<file path="src/rtl/fir_uart_serializer.sv">
// Drains FIR output words from the output FIFO and hands them byte by byte to a UART
// transmitter, respecting the send/txed handshake and an optional inter-byte idle gap.
module fir_uart_serializer #(
    parameter int WIDTH     = 32,
    parameter int MSB_FIRST = 1,
    parameter int GAP_CLKS  = 0
) (
    input  logic             clk,
    input  logic             rst,
    input  logic             i_ff_empty,
    output logic             o_ff_rden,
    input  logic [WIDTH-1:0] i_ff_data,
    output logic             o_uart_send,
    output logic [7:0]       o_uart_txbyte,
    input  logic             i_uart_active,
    input  logic             i_uart_txed,
    output logic             o_busy,
    output logic             o_word_done,
    output logic [15:0]      o_word_cnt
);
    localparam int NBYTES = WIDTH / 8;
    localparam int IDX_W  = (NBYTES > 1) ? $clog2(NBYTES) : 1;
    localparam logic [IDX_W-1:0] LAST_IDX = IDX_W'(NBYTES - 1);
    localparam logic [7:0]       GAP_LOAD = 8'(GAP_CLKS);

    typedef enum logic [2:0] {
        S_IDLE,
        S_RD,
        S_LD,
        S_SEND,
        S_WAIT_TX,
        S_GAP,
        S_DONE
    } state_t;

    state_t             state_reg, state_next;
    logic [WIDTH-1:0]   word_buf_reg, word_buf_next;
    logic [IDX_W-1:0]   idx_reg, idx_next;
    logic [7:0]         gap_cnt_reg, gap_cnt_next;
    logic               ff_rden_reg, ff_rden_next;
    logic               uart_send_reg, uart_send_next;
    logic [7:0]         txbyte_reg, txbyte_next;
    logic               busy_reg, busy_next;
    logic               word_done_reg, word_done_next;
    logic [15:0]        word_cnt_reg, word_cnt_next;

    // Byte lanes in transmission order, so lane 0 is always the first byte on the wire.
    logic [7:0] byte_lane [NBYTES];
    generate
        for (genvar gi = 0; gi < NBYTES; gi++) begin : g_lane
            if (MSB_FIRST != 0) begin : g_msb
                assign byte_lane[gi] = word_buf_reg[WIDTH-1-8*gi -: 8];
            end else begin : g_lsb
                assign byte_lane[gi] = word_buf_reg[8*gi +: 8];
            end
        end
    endgenerate

    always_ff @(posedge clk or posedge rst) begin
        if (rst) begin
            state_reg     <= S_IDLE;
            word_buf_reg  <= '0;
            idx_reg       <= '0;
            gap_cnt_reg   <= '0;
            ff_rden_reg   <= 1'b0;
            uart_send_reg <= 1'b0;
            txbyte_reg    <= 8'h00;
            busy_reg      <= 1'b0;
            word_done_reg <= 1'b0;
            word_cnt_reg  <= 16'h0000;
        end else begin
            state_reg     <= state_next;
            word_buf_reg  <= word_buf_next;
            idx_reg       <= idx_next;
            gap_cnt_reg   <= gap_cnt_next;
            ff_rden_reg   <= ff_rden_next;
            uart_send_reg <= uart_send_next;
            txbyte_reg    <= txbyte_next;
            busy_reg      <= busy_next;
            word_done_reg <= word_done_next;
            word_cnt_reg  <= word_cnt_next;
        end
    end

    always_comb begin
        state_next     = state_reg;
        word_buf_next  = word_buf_reg;
        idx_next       = idx_reg;
        gap_cnt_next   = gap_cnt_reg;
        ff_rden_next   = 1'b0;
        uart_send_next = 1'b0;
        txbyte_next    = txbyte_reg;
        word_done_next = 1'b0;
        word_cnt_next  = word_cnt_reg;

        case (state_reg)
            S_IDLE: begin
                if (!i_ff_empty) begin
                    state_next   = S_RD;
                    ff_rden_next = 1'b1;
                end
            end
            S_RD: begin
                state_next = S_LD;
            end
            S_LD: begin
                word_buf_next = i_ff_data;
                idx_next      = '0;
                state_next    = S_SEND;
            end
            S_SEND: begin
                if (!i_uart_active) begin
                    uart_send_next = 1'b1;
                    txbyte_next    = byte_lane[idx_reg];
                    state_next     = S_WAIT_TX;
                end
            end
            S_WAIT_TX: begin
                // A txed coinciding with our own send pulse belongs to an older transfer.
                if (i_uart_txed && !uart_send_reg) begin
                    if (idx_reg == LAST_IDX) begin
                        state_next = S_DONE;
                    end else begin
                        idx_next     = idx_reg + 1'b1;
                        gap_cnt_next = GAP_LOAD;
                        state_next   = S_GAP;
                    end
                end
            end
            S_GAP: begin
                // Count down the idle gap, then also wait for the transmitter to go quiet.
                if (gap_cnt_reg == 8'd0) begin
                    if (!i_uart_active) begin
                        state_next = S_SEND;
                    end
                end else begin
                    gap_cnt_next = gap_cnt_reg - 8'd1;
                end
            end
            S_DONE: begin
                word_done_next = 1'b1;
                word_cnt_next  = word_cnt_reg + 16'd1;
                state_next     = S_IDLE;
            end
            default: begin
                state_next = S_IDLE;
            end
        endcase

        busy_next = (state_next != S_IDLE);
    end

    assign o_ff_rden     = ff_rden_reg;
    assign o_uart_send   = uart_send_reg;
    assign o_uart_txbyte = txbyte_reg;
    assign o_busy        = busy_reg;
    assign o_word_done   = word_done_reg;
    assign o_word_cnt    = word_cnt_reg;

endmodule

</file>
<file path="config.mk">
export PLATFORM = asap7
export DESIGN_NAME = fir_uart_serializer
export DESIGN_NICKNAME = d
export VERILOG_FILES = /design/src/rtl/fir_uart_serializer.sv
export SDC_FILE = /design/constraint.sdc
export NUM_CORES = 1
export LEC_CHECK = 0
export BUFFER_PORTS_ARGS = -buffer_cell BUFx2_ASAP7_75t_R
export CAP_MARGIN = 20
export CORE_ASPECT_RATIO = 0.7
export CORE_UTILIZATION = 62
export CORNER = BC
export DETAILED_ROUTE_END_ITERATION = 8
export GPL_TIMING_DRIVEN = 1
export HOLD_SLACK_MARGIN = 12.0
export PLACE_DENSITY = 0.95
export SLEW_MARGIN = 30
export SYNTH_ARGS = -nofsm -noshare
export SYNTH_HDL_FRONTEND = slang
export SYNTH_SLANG_ARGS = --single-unit
</file>
<file path="constraint.sdc">
# times in ps, capacitances in fF
create_clock -name clk -period 400 [get_ports clk]
set_input_delay 40 -clock clk [delete_from_list [all_inputs] [get_ports clk]]
set_output_delay 40 -clock clk [all_outputs]
set_load 5 [all_outputs]
</file>
-- Yosys cells after proc, flatten, opt, wreduce, memory -nomap -nowiden
Cells that the tools add are included.
- word-level logic and storage cells: 58
- register bits: 73
- eq/ne operators: 10
- bitwise logic cells: 2
- reduce and logical (&&, ||, !) cells: 10
- magnitude comparators: 1
- add/sub/neg operators: 3
- muxes and demuxes: 22
- operators with widths (kind ; count):
    $mux W8 ; 5
    $pmux W3 S6 ; 1
    $add A16 B1 Y16 const B ; 1
    $bmux W8 S2 ; 1
    $pmux W8 S2 ; 1
    $mux W3 ; 5
    $eq A3 B3 Y1 const B ; 3
    $logic_not A8 Y1 ; 1
    $sub A8 B1 Y8 const B ; 1
    $eq A3 B2 Y1 const B ; 2
    $mux W2 ; 3
    $ne A2 B2 Y1 const B ; 3
    $mux W1 ; 5
    $pmux W2 S2 ; 1
    $reduce_and A4 Y1 ; 1
    $reduce_bool A2 Y1 ; 2
    $eq A3 B1 Y1 const B ; 1
    $ge A3 B3 Y1 const B ; 1
    $logic_not A3 Y1 ; 1
    $not A2 Y3 ; 1
    $reduce_and A3 Y1 ; 1
    $reduce_bool A3 Y1 ; 1
    $add A2 B1 Y2 const B ; 1
    $eq A2 B2 Y1 const B ; 1
    4 further kinds ; 4

-- Logic depth before layout (Yosys ltp)
Gate-level depths: netlist of run 1.
- word-level depth: 5
- depth in mapped cells: 7

-- Worst setup path after synthesis of run 1
No wires, ideal clock.
- kind: register to register
- from: register state_reg[2]
- to: register word_buf_reg[18] (netlist: byte_lane[18])
- buffers on the path: 2
- required time: 385.3 ps
- arrival: 175.8 ps
- library setup time: 14.7 ps
- stages on the path, launching flop included: 7
- slack: 209.5 ps
- cell sequence: DFFASRHQNx1 -> INVx1 -> OR3x1 -> BUFx2 -> BUFx3 -> NAND2x1 -> OA21x2
- longest elaborated chain between the ends: 1
- RTL lines (item ; line ; text):
    start: declaration ; 36 ; state_t state_reg, state_next;
    start signal: assignment ; 72 ; state_reg <= state_next;
    $eq A3 B2 Y1 ; 96 ; case (state_reg)
    end signal: assignment ; 73 ; word_buf_reg <= word_buf_next;
    end: declaration ; 37 ; logic [WIDTH-1:0] word_buf_reg, word_buf_next;
No other way between the ends.
A chain may end at the register's enable or synchronous reset.

-- Worst setup path after layout of run 1
- from: register state_reg[2]
- to: register word_buf_reg[15] (netlist: byte_lane[15])
The elaborated chain is that of the path after synthesis.

==> impl_metrics.yaml, run 1 <==
timing:
  setup_viol: 0
  fin_hold_ws_ps: 15.9
  tightest_slew_ps: 115
  hold_viol_final: 0
  fin_setup_tns_ps: 0
  rsz0062_at_grt: "no"
  final.setup_skew_ps: 3.70
  min_period_ps: 224
  min_period_over_period_pct: 56.0
  setup_slack_ps: 176
  slew_violations: 0
  slew-limit-headroom_pct: 64.1
  fmax_mhz: 4470
power_and_ir_drop:
  power.density_mw_per_mm2: 19600
  p_sw_share_pct: 36.7
  pwr-share-comb_pct: 44.8
  p_leak_nw: 31.7
  clock_power_share_pct: 15.6
  internal-power_mw: 0.807
  ir_drop_v: 0.00975
  p_total_mw: 1.28
  pwr-share-seq_pct: 39.6
  switchingPower_mw: 0.469
clocking:
  clockBufferDepth: 2
  cts_resized: 0
  clockRootBuffer: "BUFx4"
  cts_sinks: 73
  clkTransAtPathRegs_ps: 18
  clock_latency_ps: 47
  cts_tree: "built"
  numCtsBuffers: 9
  htreeDepth: 3
critical_path:
  rr_startpoint: "state_reg[2]$_DFF_PP0_"
  reg2reg_slack_ps: 176
  crit_path_cell_trace: "INVx1 -> OR3x1 -> BUFx3 -> OR2x2 -> OA21x2"
  start_kind: "flop"
  cp-startpoint: "state_reg[2]$_DFF_PP0_"
  crit_fanout: 48
  slowest_stage: "DFFASRHQNx1"
  crit_type: "reg -> reg"
  cpPeakStageDelay_ps: 58
  timing.rr.end: "byte_lane[15]$_DFFE_PP0P_"
  end_kind: "flop"
  cp.arrival_ps: 257
  cp.required_ps: 433
  ff2ff_path_depth: 5
  crit_path_end: "byte_lane[15]$_DFFE_PP0P_"
detailed_routing:
  drtIter0Drc: 94
  finalWirelength_mm: 1.00
  wl_m3_um: 495
  first_pass_iters: 2
  num_vias: 3758
  wl_m2_um: 320
  antenna_left: 0
  via_per_inst: 6.65
  m4_length_um: 153
  routedWlPerCell_um: 1.77
  drcViolationCount: 0
logic_synthesis:
  synth_xor_area_share_pct: 4.30
  ys_ff_latch: 73
  netlist_instances: 356
  avgSynthCellArea_um2: 0.150
  synthSimpleGateAreaFrac_pct: 19.9
  yosysWarnings: 1
  synth_comb_area_leader: "simple AND/OR/NAND/NOR gates"
  syn_area_um2: 53.3
  synth_seq_area_share_pct: 51.9
  synth_cell_types: 30
  synthAdderAreaFrac_pct: 0
  synth_compound_area_share_pct: 16.0
worst_hold_path:
  hold_path.class: "in -> reg"
global_route:
  grt_pass1_wl_mm: 1.65
  grt_pass1_vias: 3570
  grt_use_m4_pct: 4.13
  use_m2_pct: 23.0
  top_usage_layer: "M2"
  grtUsagem3_pct: 19.3
  grt_overflow: 0
  grt_max_degree: 49
  grt_usage_pct: 10.0
final_layout:
  utilization_pct: 78.1
  drive_above_1_share_pct: 39.1
  largest_reg_flops: 32
  mostFrequentLayoutCells: "BUFx2, DFFASRHQNx1, TIEHIx1"
  n_antenna_cell: 0
  layout_commonest_cell: "BUFx2"
  final.fill_count: 373
  fin_nets: 542
  syn2layout_area_growth_pct: 22.0
floorplan:
  die_x_um: 13.1
  std_cell_rows: 28
  core_area_um2: 83.3
  die_y_um: 9.76
  initial_core_util_pct: 64.0
  ios: 65
  die_area_um2: 128
place:
  gp_congestion: 0.530
  dp_hpwl_um: 734
  port_buffers: 64
  pre_cts_slack_ps: 189
status:
  outcome: "complete, no violations"
flow_run:
  cap_violations: 0
## worst min-delay path by stage
stage | from | endpoint | slack (ps) | depth (start not counted)
after floorplan | gap_cnt_reg[7]$_DFFE_PP0P_ | gap_cnt_reg[7]$_DFFE_PP0P_ | 37 | 1
after global placement | gap_cnt_reg[7]$_DFFE_PP0P_ | gap_cnt_reg[7]$_DFFE_PP0P_ | 39 | 1
after detailed placement | gap_cnt_reg[7]$_DFFE_PP0P_ | gap_cnt_reg[7]$_DFFE_PP0P_ | 41 | 1
after CTS | i_ff_data[3] | byte_lane[3]$_DFFE_PP0P_ | 16 | 3
after global routing | i_ff_data[3] | byte_lane[3]$_DFFE_PP0P_ | 15 | 3
final | i_ff_data[3] | byte_lane[3]$_DFFE_PP0P_ | 16 | 3
## metal layers
layer  part of all wire, %  up-vias
M1                       -     1400
M2                      32     2004
M3                      50      314
M4                      15       40
M5                     3.1        0
M6                       0        0
M7                       0        -
## through the flow
| stage | cell area [µm²] | std cells |
|---|---|---|
| finish | 65.0 | 565 |
| global route | 65.0 | 565 |
| CTS | 65.0 | 565 |
| detailed placement | 61.9 | 532 |
| global placement | 61.3 | 530 |
| floorplan | 56.4 | 428 |
## kinds of logic (layout without fill, tap and decap cells)
kind of cell	Yosys count	count (layout)
xor+xnor	14	14
other cells	1	73
simple gates	115	115
flops	73	73
buf+inv	76	157
compound gates	77	77
## power by group through the flow
stage                     registers, mW  logic, mW  clock network (mW)
final                             0.506      0.571               0.199
after global routing              0.511      0.597               0.205
after CTS                         0.505      0.570               0.198
after detailed placement          0.512      0.564                   0
after global placement            0.508      0.552                   0
after floorplan                   0.483      0.522                   0
## critical path: cells and delay by family, from the launching register on
family / cells / cell delay [ps]
buffers and inverters: 2 / 69
DFF: 1 / 58
and+or+nand+nor: 2 / 46
AOI/OAI and AO/OA: 1 / 16
## timing repair
item                      CTS  global route
hold endpoints to repair   37             0
setup buffers               0             0
hold buffers               18             0
## synthesized netlist by cell type (all sizes together)
cell / count / area [µm²]
XNOR2: 14 / 2.29
NOR3: 1 / 0.160
AOI211: 3 / 0.525
AO221: 2 / 0.292
AND4: 5 / 0.510
AOI21: 2 / 0.233
AO21: 3 / 0.262
OR4: 8 / 0.816
OR2: 19 / 1.66
OAI21: 5 / 0.583
OR3: 23 / 2.03
NAND2: 36 / 3.15
INV: 56 / 2.46
OA211: 20 / 2.33
OR5: 4 / 0.467
OA21: 40 / 4.08
AO32: 2 / 0.233
DFFASRHQN: 73 / 27.7
AND5: 3 / 0.350
NAND3: 1 / 0.160
NOR2: 4 / 0.350
AND3: 6 / 0.525
TIEHI: 1 / 0.0437
BUF: 20 / 1.66
AND2: 5 / 0.437
## final cells by class
type	instances	area, µm²	share of cell area [%]
clock buffers	14	1.71	2.62
clock inverters	1	0.0875	0.135
inverters	56	2.48	3.81
multi-input cells	206	21.4	33.0
flip-flops and latches	73	27.7	42.6
well taps	56	1.63	2.51
tie cells	73	3.19	4.91
repair buffers	86	6.79	10.5
No activity file was read; power rests on OpenSTA's default activity.
==> run 2, diff against run 1 <==
--- a/config.mk
+++ b/config.mk
@@ -8,12 +8,12 @@
 export BUFFER_PORTS_ARGS = -buffer_cell BUFx2_ASAP7_75t_R
 export CAP_MARGIN = 20
 export CORE_ASPECT_RATIO = 0.7
-export CORE_UTILIZATION = 62
+export CORE_UTILIZATION = 52
 export CORNER = BC
 export DETAILED_ROUTE_END_ITERATION = 8
 export GPL_TIMING_DRIVEN = 1
 export HOLD_SLACK_MARGIN = 12.0
-export PLACE_DENSITY = 0.95
+export PLACE_DENSITY = 0.88
 export SLEW_MARGIN = 30
 export SYNTH_ARGS = -nofsm -noshare
 export SYNTH_HDL_FRONTEND = slang
==> constraint.sdc (replaced) <==
# times in ps, capacitances in fF
create_clock -name clk -period 197 [get_ports clk]
set_input_delay 19.7 -clock clk [delete_from_list [all_inputs] [get_ports clk]]
set_output_delay 19.7 -clock clk [all_outputs]
set_load 5 [all_outputs]
==> run 2 against run 1 <==
- count of clock-buffer cells in the layout increased by 1
- hold slack about the same
- non-clock buffer count increased by 84
- critical path depth increased by 1
- clock skew decreased by 0.69 ps
- sequential power increased by 92%
- sequential share of layout area decreased by 3.7 points
- setup slack got worse by 170 ps
- clock power increased by 110%
- combinational power increased by 150%
- first-iteration DRC count decreased by 15%
- critical endpoint is now byte_lane[27]$_DFFE_PP0P_
- largest cell class unchanged
==> impl_metrics.yaml, run 2 (synthesis gave the netlist of run 1 again) <==
timing:
  fmax_mhz: 5170
  tightest_slew_ps: 88.5
  fin_setup_tns_ps: 0
  final.setup_skew_ps: 3.01
  min_period_over_period_pct: 98.1
  slew-limit-headroom_pct: 72.3
  hold_viol_final: 0
  setup_viol: 0
  min_period_ps: 193
  rsz0062_at_grt: "no"
  slew_violations: 0
floorplan:
  std_cell_rows: 31
  ios: 65
  core_area_um2: 101
  initial_core_util_pct: 52.9
  die_y_um: 10.5
  die_area_um2: 148
  die_x_um: 14.1
final_layout:
  fin_nets: 626
  largest_reg_flops: 32
  utilization_pct: 70.7
  layout_commonest_cell: "BUFx2"
  n_antenna_cell: 0
  syn2layout_area_growth_pct: 33.8
  drive_above_1_share_pct: 48.0
  mostFrequentLayoutCells: "BUFx2, DFFASRHQNx1, TIEHIx1"
flow_run:
  cap_violations: 0
global_route:
  grt_pass1_wl_mm: 1.82
  grt_usage_pct: 9.57
  grt_pass1_vias: 3971
  grt_max_degree: 38
  grt_overflow: 0
power_and_ir_drop:
  ir_drop_v: 0.00972
  power.density_mw_per_mm2: 39100
  p_leak_nw: 36.0
clocking:
  htreeDepth: 3
  cts_tree: "built"
  clkTransAtPathRegs_ps: 17
  numCtsBuffers: 9
  clockRootBuffer: "BUFx4"
  postCtsSetupBuffers: 0
  clockBufferDepth: 2
  cts_sinks: 73
  clock_latency_ps: 47
critical_path:
  cp.required_ps: 231
  start_kind: "flop"
  crit_fanout: 25
  end_kind: "flop"
  cp.arrival_ps: 227
  crit_type: "reg -> reg"
detailed_routing:
  routedWlPerCell_um: 1.66
  drtIter0Drc: 80
  highest_layer: "M5"
  m4_length_um: 137
  via_per_inst: 6.27
  num_vias: 4114
  wl_m3_um: 547
  finalWirelength_mm: 1.09
  drcViolationCount: 0
  first_pass_iters: 4
  wl_m2_um: 376
  antenna_left: 0
place:
  dp_hpwl_um: 768
  port_buffers: 64
  gp_congestion: 0.565
worst_hold_path:
  hold_path.class: "in -> async"
status:
  outcome: "complete, no violations"
-- run 2: critical path: stages (launching register included) --
cell and delay [ps]:
DFFASRHQNx1 47, INVx1 22, OR3x1 34, BUFx6f 22, NAND2x1 15, OA21x2 17, BUFx2 13
-- run 2: power by group --
part / leakage (nW) / internal [mW] / switching, mW
clock network: 1.51 / 0.226 / 0.188
logic: 26.1 / 0.722 / 0.683
registers: 8.43 / 0.838 / 0.133
total: 36.0 / 1.79 / 1.00
-- run 2: cell type report --
class / count / area, µm²
flip-flops and latches: 73 / 27.7
repair buffers: 170 / 12.8
tie cells: 73 / 3.19
fillers: 488 / 29.5
clock buffers: 15 / 1.82
clock inverters: 1 / 0.0729
well taps: 62 / 1.81
multi-input cells: 206 / 21.4
inverters: 56 / 2.49
-- run 2: timing repair --
| action | CTS | global route |
|---|---|---|
| gates resized for setup | 0 | 1 |
| endpoints found under the hold margin | 51 | 1 |
| hold buffers | 87 | 1 |
| endpoints found under the setup margin | 0 | 8 |
-- run 2: worst paths after layout --
check / from / endpoint / slack [ps] / depth (start not counted)
setup / recovery: state_reg[2]$_DFF_PP0_ / byte_lane[27]$_DFFE_PP0P_ / 4 / 6
hold / removal: rst / o_uart_txbyte[0]$_DFFE_PP0P_ / 16 / 5
setup reg to reg: state_reg[2]$_DFF_PP0_ / byte_lane[27]$_DFFE_PP0P_ / 4 / 6
hold reg to reg: gap_cnt_reg[7]$_DFFE_PP0P_ / gap_cnt_reg[7]$_DFFE_PP0P_ / 40 / 1
max in group asynchronous: rst / byte_lane[12]$_DFFE_PP0P_ / 155 / 5
min in group clk: i_ff_data[0] / byte_lane[0]$_DFFE_PP0P_ / 20 / 5
-- run 2: through the flow --
step | hold WS (ps) | area (µm²) | instances | setup slack, ps | total power, mW
2_1_floorplan | 24.6 | 56.4 | 428 | 6.53 | 2.04
3_3_place_gp | 31.9 | 63.0 | 552 | 13.3 | 2.22
3_5_place_dp | 33.2 | 63.0 | 552 | 7.57 | 2.25
4_1_cts | 12.7 | 71.2 | 655 | 5.45 | 2.78
5_1_grt | 15.4 | 71.3 | 656 | 3.34 | 2.88
6_report | 16.0 | 71.3 | 656 | 3.65 | 2.79
-- run 2: per-layer routing --
layer	GRT usage, %	vias to the layer above
M1	-	1570
M2	21.2	2214
M3	19.2	290
M4	4.05	40
M5	2.45	0
M6	0	0
M7	0	-
==> run 3, diff against run 2 <==
--- a/config.mk
+++ b/config.mk
@@ -14,6 +14,7 @@
 export GPL_TIMING_DRIVEN = 1
 export HOLD_SLACK_MARGIN = 12.0
 export PLACE_DENSITY = 0.88
+export REMOVE_ABC_BUFFERS = 1
 export SLEW_MARGIN = 30
 export SYNTH_ARGS = -nofsm -noshare
 export SYNTH_HDL_FRONTEND = slang
==> run 3 against run 2 <==
- setup slack better by 1.8 ps
- combinational power about the same
- global-route usage down 0.52 points
- cell count down 0.91%
- power down 2.3%
- highest routed layer unchanged
- clock power down 13%
- via count down 0.70%
- die area unchanged
- sequential cell count unchanged
- utilization down 0.55 points
==> impl_metrics.yaml, run 3 (synthesis gave the netlist of run 1 again) <==
final_layout:
  layout_commonest_cell: "BUFx2"
  fin_nets: 623
  drive_above_1_share_pct: 47.4
  mostFrequentLayoutCells: "BUFx2, DFFASRHQNx1, TIEHIx1"
  syn2layout_area_growth_pct: 32.7
  multi_input_area_um2: 21.4
  regArea_um2: 27.7
  n_antenna_cell: 0
  largest_reg_flops: 32
  design_area_um2: 70.7
  final.fill_count: 499
timing:
  min_period_over_period_pct: 97.2
  slew_violations: 0
  hold_viol_final: 0
  setup_viol: 0
  min_period_ps: 192
  fmax_mhz: 5220
  slew-limit-headroom_pct: 50.9
  fin_hold_ws_ps: 13.9
  rsz0062_at_grt: "no"
  final.setup_skew_ps: 2.53
  tightest_slew_ps: 157
critical_path:
  cp.required_ps: 231
  start_kind: "flop"
  crit_fanout: 12
  crit_type: "reg -> reg"
  end_kind: "flop"
  reg2reg_slack_ps: 5
  cp.arrival_ps: 225
floorplan:
  initial_core_util_pct: 52.9
  core_area_um2: 101
  die_x_um: 14.1
  std_cell_rows: 31
  ios: 65
  die_area_um2: 148
  die_y_um: 10.5
worst_hold_path:
  hold_path.class: "in -> async"
clocking:
  clockRootBuffer: "BUFx4"
  postCtsSetupBuffers: 0
  cts_sinks: 73
  clock_latency_ps: 46
  cts_tree: "built"
  htreeDepth: 3
  clockBufferDepth: 2
  numCtsBuffers: 9
  clkTransAtPathRegs_ps: 16
detailed_routing:
  via_per_inst: 6.28
  antenna_left: 0
  wl_m3_um: 536
  m4_length_um: 132
  drcViolationCount: 0
  routedWlPerCell_um: 1.61
  drtIter0Drc: 95
  num_vias: 4085
  wl_m2_um: 353
  finalWirelength_mm: 1.04
  first_pass_iters: 4
  highest_layer: "M5"
place:
  place_area_um2: 62.9
  gp_congestion: 0.516
  port_buffers: 64
  dp_hpwl_um: 702
global_route:
  grt_overflow: 0
  grt_usage_pct: 9.05
  grt_pass1_wl_mm: 1.74
  grt_max_degree: 74
  grt_pass1_vias: 3889
status:
  outcome: "complete, no violations"
power_and_ir_drop:
  power.density_mw_per_mm2: 38500
  ir_drop_v: 0.00864
  p_leak_nw: 35.6
flow_run:
  cap_violations: 0
run 3: cell count changes in the layout (fill, tap and decap cells not counted):
cell    before  now
BUFx6f       2    3
INVx3        1    0
BUFx2      154  151
BUFx3       16   14
BUFx12       1    0
run 3: path summary, 6_finish.rpt:
path                                       startpoint                          to  depth (start not counted)
setup / recovery            o_word_cnt[2]$_DFFE_PP0P_   o_word_cnt[8]$_DFFE_PP0P_                          4
setup reg to reg            o_word_cnt[2]$_DFFE_PP0P_   o_word_cnt[8]$_DFFE_PP0P_                          4
hold / removal                                    rst  o_word_cnt[15]$_DFFE_PP0P_                          5
min in group clk                           i_ff_empty         o_ff_rden$_DFF_PP0_                          5
hold reg to reg            gap_cnt_reg[7]$_DFFE_PP0P_  gap_cnt_reg[7]$_DFFE_PP0P_                          1
max in group asynchronous                         rst   byte_lane[25]$_DFFE_PP0P_                          5
run 3: metal layers:
metal  GRT usage (%)  vias up
M2              19.4     2232
M1                 -     1561
M3              18.8      261
M5              1.83        0
M7                 0        -
M4              4.18       31
M6                 0        0
run 3: per-stage QoR:
stage	util (%)	TNS (ps)	cells	setup WS, ps	power, mW
after floorplan	-	-2146	408	-57.4	2.00
after global placement	62.4	0	551	10.8	2.22
after detailed placement	62.4	0	551	8.14	2.24
after CTS	70.2	0	650	5.61	2.72
after global routing	70.2	0	650	2.03	2.81
final	70.2	0	650	5.42	2.72
run 3: timing repair:
action                     in CTS  in global routing
resized for setup               0                  1
hold buffers                   86                  0
setup endpoints to repair       0                 13
hold endpoints to repair      110                  0
run 3: cell type report:
type | instances | share of cell area [%]
clock buffers | 13 | 2.14
repair buffers | 167 | 17.8
inverters | 56 | 3.53
tie cells | 73 | 4.51
flip-flops and latches | 73 | 39.1
multi-input cells | 206 | 30.3
well taps | 62 | 2.56
run 3: critical path: stages, from the launching register on:
cell	delay [ps]
DFFASRHQNx1	47
OR4x1	28
OR3x1	43
OR5x1	39
XNOR2x2	22
run 3: report_power, final:
group	internal, mW	switching [mW]
registers	0.839	0.133
logic	0.723	0.670
clock network	0.183	0.176
total	1.75	0.979
